--- src/rtl/noise_src.sv ---
// LFSR noise source: uniform samples or an approximate Gaussian (CLT sum), arithmetic-shift attenuated.
// One registered sample per enabled cycle (Gaussian: one per 2^SUM_LOG2); noise_en gates progress, no backpressure.
module noise_src #(
    parameter int          OUT_W    = 16,
    parameter int          SUM_LOG2 = 2,
    parameter logic [31:0] SEED     = 32'hACE1_2468
) (
    input  logic                    clk,
    input  logic                    rst,
    input  logic                    noise_en,
    input  logic                    mode,
    input  logic                    seed_load,
    input  logic [31:0]             seed_in,
    input  logic [3:0]              amp,
    output logic signed [OUT_W-1:0] noise_out,
    output logic                    noise_valid
);

    localparam int SUM_W = OUT_W + SUM_LOG2;
    localparam int CNT_W = (SUM_LOG2 > 0) ? SUM_LOG2 : 1;
    localparam int SHIFT = (SUM_LOG2 + 1) / 2;
    localparam logic [CNT_W-1:0] CNT_LAST = CNT_W'((1 << SUM_LOG2) - 1);
    localparam logic signed [SUM_W-1:0] SAT_MAX = {{(SUM_LOG2 + 1){1'b0}}, {(OUT_W - 1){1'b1}}};
    localparam logic signed [SUM_W-1:0] SAT_MIN = {{(SUM_LOG2 + 1){1'b1}}, {(OUT_W - 1){1'b0}}};

    typedef enum logic [1:0] {
        IDLE,
        UNI,
        ACC
    } state_t;

    state_t                  state_q, state_d;
    logic [31:0]             lfsr_q, lfsr_d;
    logic signed [SUM_W-1:0] sum_q, sum_d;
    logic [CNT_W-1:0]        cnt_q, cnt_d;
    logic signed [OUT_W-1:0] out_q, out_d;
    logic                    vld_q, vld_d;

    logic                    fb;
    logic signed [OUT_W-1:0] sample;
    logic signed [SUM_W-1:0] sample_ext;
    logic signed [SUM_W-1:0] base_sum;
    logic [CNT_W-1:0]        base_cnt;
    logic signed [SUM_W-1:0] acc_sum;
    logic signed [SUM_W-1:0] acc_shr;
    logic signed [OUT_W-1:0] sat_val;

    assign fb         = lfsr_q[31] ^ lfsr_q[21] ^ lfsr_q[1] ^ lfsr_q[0];
    assign sample     = lfsr_q[31 -: OUT_W];
    assign sample_ext = SUM_W'(sample);

    // Entering ACC from any other state starts a fresh sum with this cycle's sample.
    assign base_sum = (state_q == ACC) ? sum_q : '0;
    assign base_cnt = (state_q == ACC) ? cnt_q : '0;
    assign acc_sum  = base_sum + sample_ext;
    assign acc_shr  = acc_sum >>> SHIFT;

    always_comb begin
        sat_val = acc_shr[OUT_W-1:0];
        if (acc_shr > SAT_MAX) begin
            sat_val = SAT_MAX[OUT_W-1:0];
        end else if (acc_shr < SAT_MIN) begin
            sat_val = SAT_MIN[OUT_W-1:0];
        end
    end

    always_comb begin
        state_d = state_q;
        lfsr_d  = lfsr_q;
        sum_d   = sum_q;
        cnt_d   = cnt_q;
        out_d   = out_q;
        vld_d   = 1'b0;
        if (seed_load) begin
            lfsr_d  = (seed_in == 32'd0) ? SEED : seed_in;
            sum_d   = '0;
            cnt_d   = '0;
            state_d = IDLE;
        end else if (noise_en) begin
            lfsr_d = {lfsr_q[30:0], fb};
            if (!mode) begin
                state_d = UNI;
                out_d   = sample >>> amp;
                vld_d   = 1'b1;
                sum_d   = '0;
                cnt_d   = '0;
            end else begin
                state_d = ACC;
                if (base_cnt == CNT_LAST) begin
                    out_d = sat_val >>> amp;
                    vld_d = 1'b1;
                    sum_d = '0;
                    cnt_d = '0;
                end else begin
                    sum_d = acc_sum;
                    cnt_d = base_cnt + CNT_W'(1);
                end
            end
        end
    end

    always_ff @(posedge clk) begin
        if (rst) begin
            state_q <= IDLE;
            lfsr_q  <= SEED;
            sum_q   <= '0;
            cnt_q   <= '0;
            out_q   <= '0;
            vld_q   <= 1'b0;
        end else begin
            state_q <= state_d;
            lfsr_q  <= lfsr_d;
            sum_q   <= sum_d;
            cnt_q   <= cnt_d;
            out_q   <= out_d;
            vld_q   <= vld_d;
        end
    end

    assign noise_out   = out_q;
    assign noise_valid = vld_q;

endmodule

--- config.mk ---
export PLATFORM = asap7
export DESIGN_NAME = noise_src
export DESIGN_NICKNAME = d
export VERILOG_FILES = /design/src/rtl/noise_src.sv
export SDC_FILE = /design/constraint.sdc
export NUM_CORES = 1
export LEC_CHECK = 0
export BUFFER_PORTS_ARGS = -buffer_cell BUFx3_ASAP7_75t_R
export CORE_UTILIZATION = 40
export CORNER = TC
export DETAILED_ROUTE_END_ITERATION = 10
export SLEW_MARGIN = 20
export SYNTH_ARGS = -nofsm -noshare
export SYNTH_HDL_FRONTEND = slang
export SYNTH_SLANG_ARGS = --single-unit
--- constraint.sdc ---
# times in ps, capacitances in fF
create_clock -name clk -period 1976 [get_ports clk]
set_input_delay 395.2 -clock clk [delete_from_list [all_inputs] [get_ports clk]]
set_output_delay 395.2 -clock clk [all_outputs]
set_load 5 [all_outputs]
==> impl_metrics.py, run 1 <==
metrics = {
    "finish": {
        "final_layout_size_suffix_gt1_share_pct": 38.6,
        "nNetsFinal": 879,
        "multiInputGateArea_um2": 70.2,
        "layout_commonest_cell": "NAND2x1",
        "seq_area_um2": 20.7,
        "antenna_cells": 0,
        "mostFrequentLayoutCells": "NAND2x1, AND2x2, DFFHQNx1",
        "syn_to_final_growth_pct": 5.54,
        "fin_cells": 958,
        "num-fill-cells": 1267,
    },
    "floorplan": {
        "floorplan.io_pins": 58,
        "start_util_pct": 40.4,
        "die_h_um": 17.8,
        "die_area_um2": 316,
        "die_width_um": 17.8,
        "rows": 58,
        "core_um2": 246,
    },
    "grt": {
        "grt_pass1_vias": 6853,
        "grt_pass1_wl_um": 3670,
        "grt_util_all_layers_pct": 8.89,
        "grt_start_max_net_pins": 61,
        "use_m2_pct": 22.0,
        "grt_most_used_layer": "M2",
        "grt-ovfl-total": 0,
        "grtUsagem3_pct": 17.7,
        "grtUsagem4_pct": 1.89,
    },
    "pwr": {
        "power.density_nw_per_um2": 1170,
        "p_leak_nw": 87.9,
        "irDropWorstVdd_mv": 0.405,
    },
    "clock_network": {
        "numCtsBuffers": 9,
        "clk_latency_ps": 67,
        "clk_pin_slew_ps": 28,
        "cts-root-buf": "BUFx4",
        "ctsResizeCount": 0,
        "clockBufferDepth": 2,
        "clkSinkCount": 71,
        "htreeDepth": 3,
        "cts_setup_buffers": 0,
        "cts_hold_buf": 0,
        "cts_tree": "done",
    },
    "detailed_routing": {
        "wl_m4_um": 185,
        "drc": 0,
        "avgRoutedWirePerCell_um": 2.47,
        "dr.pass1.iters": 5,
        "wl_m2_um": 993,
        "wl_um": 2360,
        "antenna_left": 0,
        "dr.first_iter.drc_count": 179,
        "wl_m3_um": 1150,
        "num_vias": 7803,
        "via_per_inst": 8.15,
    },
    "timing": {
        "finalSetupViolations": 0,
        "setup_tns_ps": 0,
        "hold_violations": 0,
        "fmax_ghz": 1.24,
        "worst_pin_slew_ps": 231,
        "finalClockSkew_ps": 4.95,
        "period_needed_ps": 804,
        "grt_setup_unrepaired": "false",
        "slew_viol_final": 0,
        "period_share_pct": 40.7,
        "slew_headroom_pct": 27.7,
    },
    "critical_path": {
        "cp_data_arrival_time_ps": 858,
        "slowest_stage": "DFFHQNx1",
        "crit_buf_inv": 0,
        "path_max_fanout": 23,
        "reg2reg_to": "noise_out[7]",
        "crit_family": "compound AO/OA/AOI/OAI gates",
        "crit_required_ps": 2031,
        "r2r_start": "state_q[0]",
        "reg2reg_depth": 15,
        "slowest_delay_ps": 140,
        "path_cells": "NAND2x1 -> NOR2x1 -> FAx1 -> OA22x2 -> OR3x1 -> AO32x1 -> OAI22x1 -> AND4x2 -> OA31x2 -> AO211x2 -> AND3x2 -> AO221x1 -> AO221x1 -> OA211x2 -> AO22x2",
        "critPathKind": "reg -> reg",
        "crit_top_cell": "AO221x1",
        "worst_setup_path_end_kind": "flip-flop",
        "r2r_setup_slack_ps": 1172,
        "start_kind": "flip-flop",
    },
    "placed_design": {
        "placed_cells": 942,
        "dp_hpwl_um": 1730,
        "port-buffer-count": 57,
        "routabilityCongestion": 0.577,
    },
    "synthesis": {
        "yosys.cell_types.count": 46,
        "syn_area_um2": 99.4,
        "netlist_instances": 835,
        "syn-num-nets": 877,
        "yosysSeqAreaShare_pct": 20.8,
        "ys_ff_latch": 71,
        "yosysWarningCount": 1,
        "synth_area_per_cell_um2": 0.119,
    },
    "flow_run": {
        "maxCapViolations": 0,
    },
    "worst_hold_path": {
        "min_to": "noise_out[13]",
        "whs_path_depth": 1,
        "hold_class": "reg -> reg",
        "hold_start": "noise_out[13]",
    },
    "outcome": {
        "status": "finished, final reports clean",
    },
}
final cells by class:
class                   count  share of cell area, %
clock inverters             5                  0.722
repair buffers             59                   4.92
multi-input cells         625                   66.9
inverters                  71                   3.00
well taps                 116                   3.22
clock buffers              11                   1.49
flip-flops and latches     71                   19.7
flip-flops by register name, indices dropped and copies added (netlist names):
name,cells
cnt_q,2
noise_valid,1
noise_out,16
state_q,2
lfsr_q,32
sum_q,18
cells in the mapped netlist (all sizes together):
cell / instances / area share (%)
XNOR2: 35 / 5.7
MAJ: 13 / 1.7
AND4: 12 / 1.2
OA31: 5 / 1.1
AO21: 66 / 5.8
AO222: 1 / 0.18
XOR2: 3 / 0.48
AO22: 7 / 0.94
OA221: 2 / 0.47
NAND3: 4 / 0.65
NOR3: 5 / 0.81
FA: 1 / 0.21
AO31: 9 / 2.1
OA222: 2 / 0.35
AND3: 16 / 1.4
AOI211: 9 / 1.6
OA211: 40 / 4.7
AOI21: 13 / 1.5
DFFHQN: 71 / 21
OAI21: 15 / 1.8
OR5: 10 / 1.2
INV: 71 / 3.2
OR2: 27 / 2.4
OA22: 5 / 0.73
AO32: 24 / 2.8
NAND2: 76 / 6.7
AO221: 18 / 2.6
AOI221: 8 / 1.6
AO211: 4 / 0.94
OAI22: 17 / 2.5
AND5: 3 / 0.35
BUF: 68 / 5.4
OA21: 28 / 2.9
AND2: 74 / 6.5
OR3: 27 / 2.4
NOR2: 29 / 2.6
OR4: 17 / 1.7
kinds of logic (layout without fill, tap and decap cells):
| logic type | after synthesis | count (layout) | share of synthesized area [%] |
|---|---|---|---|
| AOI/OAI and AO/OA | 273 | 273 | 34.6 |
| DFF | 71 | 71 | 20.8 |
| and+or+nand+nor | 300 | 300 | 27.9 |
| adders and majority gates | 14 | 14 | 1.92 |
| buffers and inverters | 139 | 146 | 8.55 |
| xor gates and xnor gates | 38 | 38 | 6.17 |
report_power, final:
| group | switching [mW] | internal (mW) |
|---|---|---|
| logic | 0.0205 | 0.0183 |
| clock network | 0.0189 | 0.0171 |
| registers | 0.00339 | 0.0449 |
how the worst max path moves through the flow:
stage / end / cells past startpoint / startpoint / slack (ps)
final: noise_out[7] / 15 / state_q[0] / 1172
after detailed placement: noise_out[7] / 15 / state_q[0] / 1187
after CTS: noise_out[7] / 15 / state_q[0] / 1184
after floorplan: noise_out[7] / 17 / state_q[0] / 1326
after global placement: noise_out[7] / 15 / state_q[0] / 1186
after global routing: noise_out[7] / 15 / state_q[0] / 1156
stage by stage:
stage	power, mW	instance area (um^2)	worst slack [ps]	hold WS (ps)	utilization [%]
after floorplan	0.0831	99.4	1326	58.7	-
after global placement	0.0888	103	1186	61.2	41.7
after detailed placement	0.0888	103	1187	62.2	41.7
after CTS	0.124	105	1184	62.5	42.6
after global routing	0.127	105	1156	66.4	42.6
final	0.123	105	1172	62.4	42.6
per-layer routing:
metal / part of all wire [%] / vias up
M1: - / 3012
M6: 0 / 0
M7: 0 / -
M2: 42 / 4322
M5: 1.6 / 0
M3: 49 / 435
M4: 7.8 / 34
(Power assumes the default switching activity.)
==> run 2: changes to the inputs <==
Clock period 1976 ps to 680 ps, I/O delays scaled along.
==> impl_metrics.py, run 2 (synthesis gave the netlist of run 1 again) <==
metrics = {
    "outcome": {
        "status": "finished, final reports clean",
    },
    "critical_path": {
        "slowest_stage": "DFFHQNx1",
        "critPathKind": "reg -> reg",
        "critPathLaunch": "state_q[1]",
        "worst_setup_path_end_kind": "flip-flop",
        "slowest_delay_ps": 89,
        "start_kind": "flip-flop",
        "r2r_setup_slack_ps": 52,
        "crit_buf_inv": 0,
        "path_cells": "OR3x1 -> NOR2x1 -> FAx1 -> OA22x2 -> OR3x1 -> AO32x1 -> OAI22x1 -> AND4x2 -> OA31x2 -> AO211x2 -> AND3x2 -> AO221x1 -> AO221x1 -> OA211x2 -> AO22x2",
        "crit_required_ps": 735,
        "r2r_start": "state_q[1]",
        "crit_family": "compound AO/OA/AOI/OAI gates",
        "path_max_fanout": 11,
        "cp_data_arrival_time_ps": 683,
    },
    "pwr": {
        "clockPowerShare_pct": 32.6,
        "power.density_nw_per_um2": 3550,
        "p_leak_nw": 89.8,
        "combPwrFrac_pct": 30.2,
        "irDropWorstVdd_mv": 1.30,
        "switching_power_mw": 0.122,
        "p_int_mw": 0.254,
        "sw_frac_of_total_pct": 32.4,
        "total_power_mw": 0.376,
        "pwr-share-seq_pct": 37.2,
    },
    "detailed_routing": {
        "dr.first_iter.drc_count": 219,
        "wl_um": 2360,
        "drc": 0,
        "antenna_left": 0,
        "via_per_inst": 8.06,
        "num_vias": 7790,
        "avgRoutedWirePerCell_um": 2.44,
        "dr.pass1.iters": 4,
    },
    "floorplan": {
        "start_util_pct": 40.4,
        "die_h_um": 17.8,
        "die_area_um2": 316,
        "rows": 58,
        "floorplan.io_pins": 58,
        "die_width_um": 17.8,
        "core_um2": 246,
    },
    "finish": {
        "final_layout_size_suffix_gt1_share_pct": 39.2,
        "mostFrequentLayoutCells": "NAND2x1, AND2x2, DFFHQNx1",
        "layout_commonest_cell": "NAND2x1",
        "antenna_cells": 0,
        "final_cell_area_um2": 106,
        "syn_to_final_growth_pct": 6.69,
        "fin_cells": 966,
        "utilization_pct": 43.1,
        "num-fill-cells": 1294,
        "largest_reg_flops": 32,
        "largest-register": "lfsr_q",
        "nNetsFinal": 887,
    },
    "clock_network": {
        "cts-root-buf": "BUFx4",
        "clk_pin_slew_ps": 28,
        "clockBufferDepth": 2,
        "cts_hold_buf": 0,
        "clk_latency_ps": 67,
        "clkSinkCount": 71,
        "cts_tree": "done",
        "ctsResizeCount": 0,
        "htreeDepth": 3,
        "cts_setup_buffers": 0,
        "numCtsBuffers": 9,
    },
    "grt": {
        "grt_pass1_vias": 6907,
        "grt_pass1_wl_um": 3690,
        "grt-ovfl-total": 0,
        "grt_start_max_net_pins": 50,
        "grt_util_all_layers_pct": 8.91,
    },
    "timing": {
        "fmax_ghz": 1.59,
        "finalSetupViolations": 0,
        "hold_violations": 0,
        "slew_headroom_pct": 46.2,
        "holdWs_ps": 61.5,
        "period_share_pct": 92.3,
        "period_needed_ps": 628,
        "setup_tns_ps": 0,
        "slew_viol_final": 0,
        "worst_pin_slew_ps": 172,
        "fin_ws_ps": 52.4,
        "finalClockSkew_ps": 4.34,
        "grt_setup_unrepaired": "false",
    },
    "worst_hold_path": {
        "hold_start": "noise_out[13]",
        "hold_class": "reg -> reg",
    },
    "flow_run": {
        "maxCapViolations": 0,
    },
    "placed_design": {
        "dp_hpwl_um": 1740,
        "postPlaceCellArea_um2": 103,
        "placed_cells": 950,
        "place_ws_ps": 56.4,
        "port-buffer-count": 57,
        "routabilityCongestion": 0.572,
    },
}
## run 2: final timing paths
| check | endpoint | cells past startpoint |
|---|---|---|
| worst max-delay path | noise_out[7] | 15 |
| worst min-delay path | noise_out[13] | 1 |
| worst max register to register | noise_out[7] | 15 |
| worst min register to register | noise_out[13] | 1 |
## run 2: power by group through the flow
stage	logic (mW)	clock network [mW]	registers [mW]
floorplan	0.102	0	0.139
global placement	0.113	0	0.145
detailed placement	0.113	0	0.145
CTS	0.114	0.124	0.140
global route	0.119	0.128	0.141
finish	0.114	0.123	0.140
## run 2: layout make-up
type                            instances  area (um^2)  share of cell area, %
Multi-Input combinational cell        625         70.2                   66.2
Sequential cell                        71         20.7                   19.5
Timing Repair Buffer                   67         5.86                   5.53
Tap cell                              116         3.38                   3.19
Inverter                               71         3.15                   2.97
Clock buffer                           14         2.32                   2.19
Clock inverter                          2        0.437                  0.412
## run 2: layer usage
layer | GRT usage (%) | routed length [um]
M2 | 22.5 | 1020
M6 | 0 | 0
M5 | 1.26 | 27
M7 | 0 | 0
M3 | 17.5 | 1140
M4 | 1.94 | 167
==> run 3: changes to the inputs <==
--- a/config.mk
+++ b/config.mk
@@ -11,2 +11,3 @@
 export DETAILED_ROUTE_END_ITERATION = 10
+export SETUP_SLACK_MARGIN = 40.0
 export SLEW_MARGIN = 20
==> constraint.sdc (replaced) <==
# times in ps, capacitances in fF
create_clock -name clk -period 680 [get_ports clk]
set_input_delay 0 -clock clk [delete_from_list [all_inputs] [get_ports clk]]
set_output_delay 0 -clock clk [all_outputs]
set_load 5 [all_outputs]
==> impl_metrics.py, run 3 (synthesis gave the netlist of run 1 again) <==
metrics = {
    "outcome": {
        "status": "finished, final reports clean",
    },
    "timing": {
        "period_share_pct": 91.6,
        "slew_headroom_pct": 25.9,
        "fmax_ghz": 1.61,
        "finalClockSkew_ps": 6.70,
        "slew_viol_final": 0,
        "hold_violations": 0,
        "setup_tns_ps": 0,
        "fin_ws_ps": 57.4,
        "finalSetupViolations": 0,
        "grt_setup_unrepaired": "false",
        "worst_pin_slew_ps": 237,
        "period_needed_ps": 623,
    },
    "detailed_routing": {
        "dr.first_iter.drc_count": 131,
        "num_vias": 8331,
        "dr.pass1.iters": 4,
        "wl_m4_um": 184,
        "avgRoutedWirePerCell_um": 2.28,
        "antenna_left": 0,
        "wl_m3_um": 1220,
        "via_per_inst": 7.75,
        "drc": 0,
        "wl_m2_um": 1020,
        "wl_um": 2450,
    },
    "finish": {
        "largest-register": "lfsr_q",
        "syn_to_final_growth_pct": 14.6,
        "largest_reg_flops": 32,
        "mostFrequentLayoutCells": "BUFx2, NAND2x1, AND2x2",
        "num-fill-cells": 1296,
        "nNetsFinal": 996,
        "layout_commonest_cell": "BUFx2",
        "final_layout_size_suffix_gt1_share_pct": 46.3,
        "antenna_cells": 0,
    },
    "clock_network": {
        "clockBufferDepth": 2,
        "cts-root-buf": "BUFx4",
        "clk_latency_ps": 68,
        "clk_pin_slew_ps": 27,
        "cts_tree": "done",
        "numCtsBuffers": 9,
        "htreeDepth": 3,
        "clkSinkCount": 71,
    },
    "critical_path": {
        "critPathKind": "reg -> reg",
        "crit_required_ps": 734,
        "crit_buf_inv": 1,
        "path_max_fanout": 8,
        "slowest_stage": "DFFHQNx2",
        "crit_top_cell": "NOR2x1",
        "path_cells": "OR3x1 -> NOR2x1 -> FAx1 -> OA22x2 -> OR3x1 -> AO32x1 -> OAI22x1 -> AND4x2 -> OA31x2 -> OA211x2 -> NOR2x1 -> AO221x1 -> AO32x1 -> OA211x2 -> NOR2x1 -> BUFx2",
        "cp_data_arrival_time_ps": 677,
        "crit_family": "compound AO/OA/AOI/OAI gates",
        "worst_setup_path_end_kind": "flip-flop",
        "slowest_delay_ps": 78,
        "start_kind": "flip-flop",
    },
    "placed_design": {
        "place_ws_ps": 70.8,
        "port-buffer-count": 57,
        "dp_hpwl_um": 1740,
        "routabilityCongestion": 0.570,
    },
    "floorplan": {
        "rows": 58,
        "die_h_um": 17.8,
        "die_area_um2": 316,
        "die_width_um": 17.8,
        "start_util_pct": 40.4,
        "core_um2": 246,
        "floorplan.io_pins": 58,
    },
    "flow_run": {
        "maxCapViolations": 0,
    },
    "pwr": {
        "irDropWorstVdd_mv": 1.70,
        "p_leak_nw": 97.5,
        "p_int_mw": 0.254,
        "pwr-share-seq_pct": 36.5,
        "power.density_nw_per_um2": 3350,
        "combPwrFrac_pct": 33.4,
        "sw_frac_of_total_pct": 33.5,
        "clockPowerShare_pct": 30.1,
        "switching_power_mw": 0.128,
    },
    "grt": {
        "grt_pass1_wl_um": 3820,
        "grt_start_max_net_pins": 55,
        "grt-ovfl-total": 0,
        "grt_util_all_layers_pct": 9.16,
        "grt_pass1_vias": 7433,
    },
    "worst_hold_path": {
        "hold_class": "in -> reg",
    },
}
run 3: cell count changes in the layout (fill, tap and decap cells not counted):
| cell | previous run | this run |
|---|---|---|
| BUFx3 | 67 | 66 |
| NAND2x1 | 76 | 75 |
| INVx6 | 1 | 2 |
| INVx5 | 0 | 1 |
| CKINVDCx5p33 | 1 | 0 |
| CKINVDCx6p67 | 0 | 1 |
| BUFx2 | 0 | 110 |
| DFFHQNx1 | 71 | 70 |
| NAND2x2 | 0 | 1 |
| DFFHQNx2 | 0 | 1 |
| BUFx10 | 2 | 0 |
run 3: final timing paths:
path                            depth (start not counted)  slack (ps)     startpoint       endpoint
worst min register to register                          1          63  noise_out[13]  noise_out[13]
worst min-delay path                                    4           3         amp[2]   noise_out[8]
worst max-delay path                                   16          57     state_q[1]  noise_out[11]
worst max register to register                         16          57     state_q[1]  noise_out[11]
run 3: timing repair:
item	CTS	global route
setup endpoints to repair	0	1
resized for setup	0	1
hold endpoints to repair	48	3
setup buffers	0	1
hold buffers	107	3
run 3: stage by stage:
| stage | area, um^2 | hold slack [ps] | total power, mW | util (%) | cells |
|---|---|---|---|---|---|
| 2_1_floorplan | 99.5 | 6.85 | 0.241 | - | 835 |
| 3_3_place_gp | 103 | 24.2 | 0.258 | 41.9 | 948 |
| 3_5_place_dp | 103 | 24.6 | 0.258 | 41.9 | 948 |
| 4_1_cts | 114 | 0.0284 | 0.382 | 46.2 | 1071 |
| 5_1_grt | 114 | 0.125 | 0.393 | 46.3 | 1075 |
| 6_report | 114 | 3.13 | 0.382 | 46.3 | 1075 |
run 3: power by group through the flow:
stage | sequential, mW | combinational (mW) | clock, mW
floorplan | 0.139 | 0.102 | 0
finish | 0.139 | 0.127 | 0.115
detailed placement | 0.145 | 0.114 | 0
global route | 0.140 | 0.133 | 0.121
global placement | 0.144 | 0.114 | 0
CTS | 0.139 | 0.126 | 0.116
run 3: per-layer routing:
metal  global-route usage, %  vias up  share of wire, %
M7                         0        -                 0
M6                         0        0                 0
M5                      1.13        0              0.98
M4                      1.86       29               7.5
M3                      18.9      459                50
M2                      22.3     4598                42
M1                         -     3245                 -
run 3: cell type report:
class                   count  area, um^2  area share [%]
clock buffers              12        1.91            1.68
clock inverters             4       0.685           0.601
inverters                  71        3.15            2.76
multi-input cells         625        70.3            61.7
flip-flops and latches     71        20.7            18.2
well taps                 116        3.38            2.97
repair buffers            176        13.8            12.1
run 3: tightest hold or removal path, stage by stage:
cell	delay (ps)
BUFx2	15
BUFx3	31
AOI21x1	25
OAI21x1	11
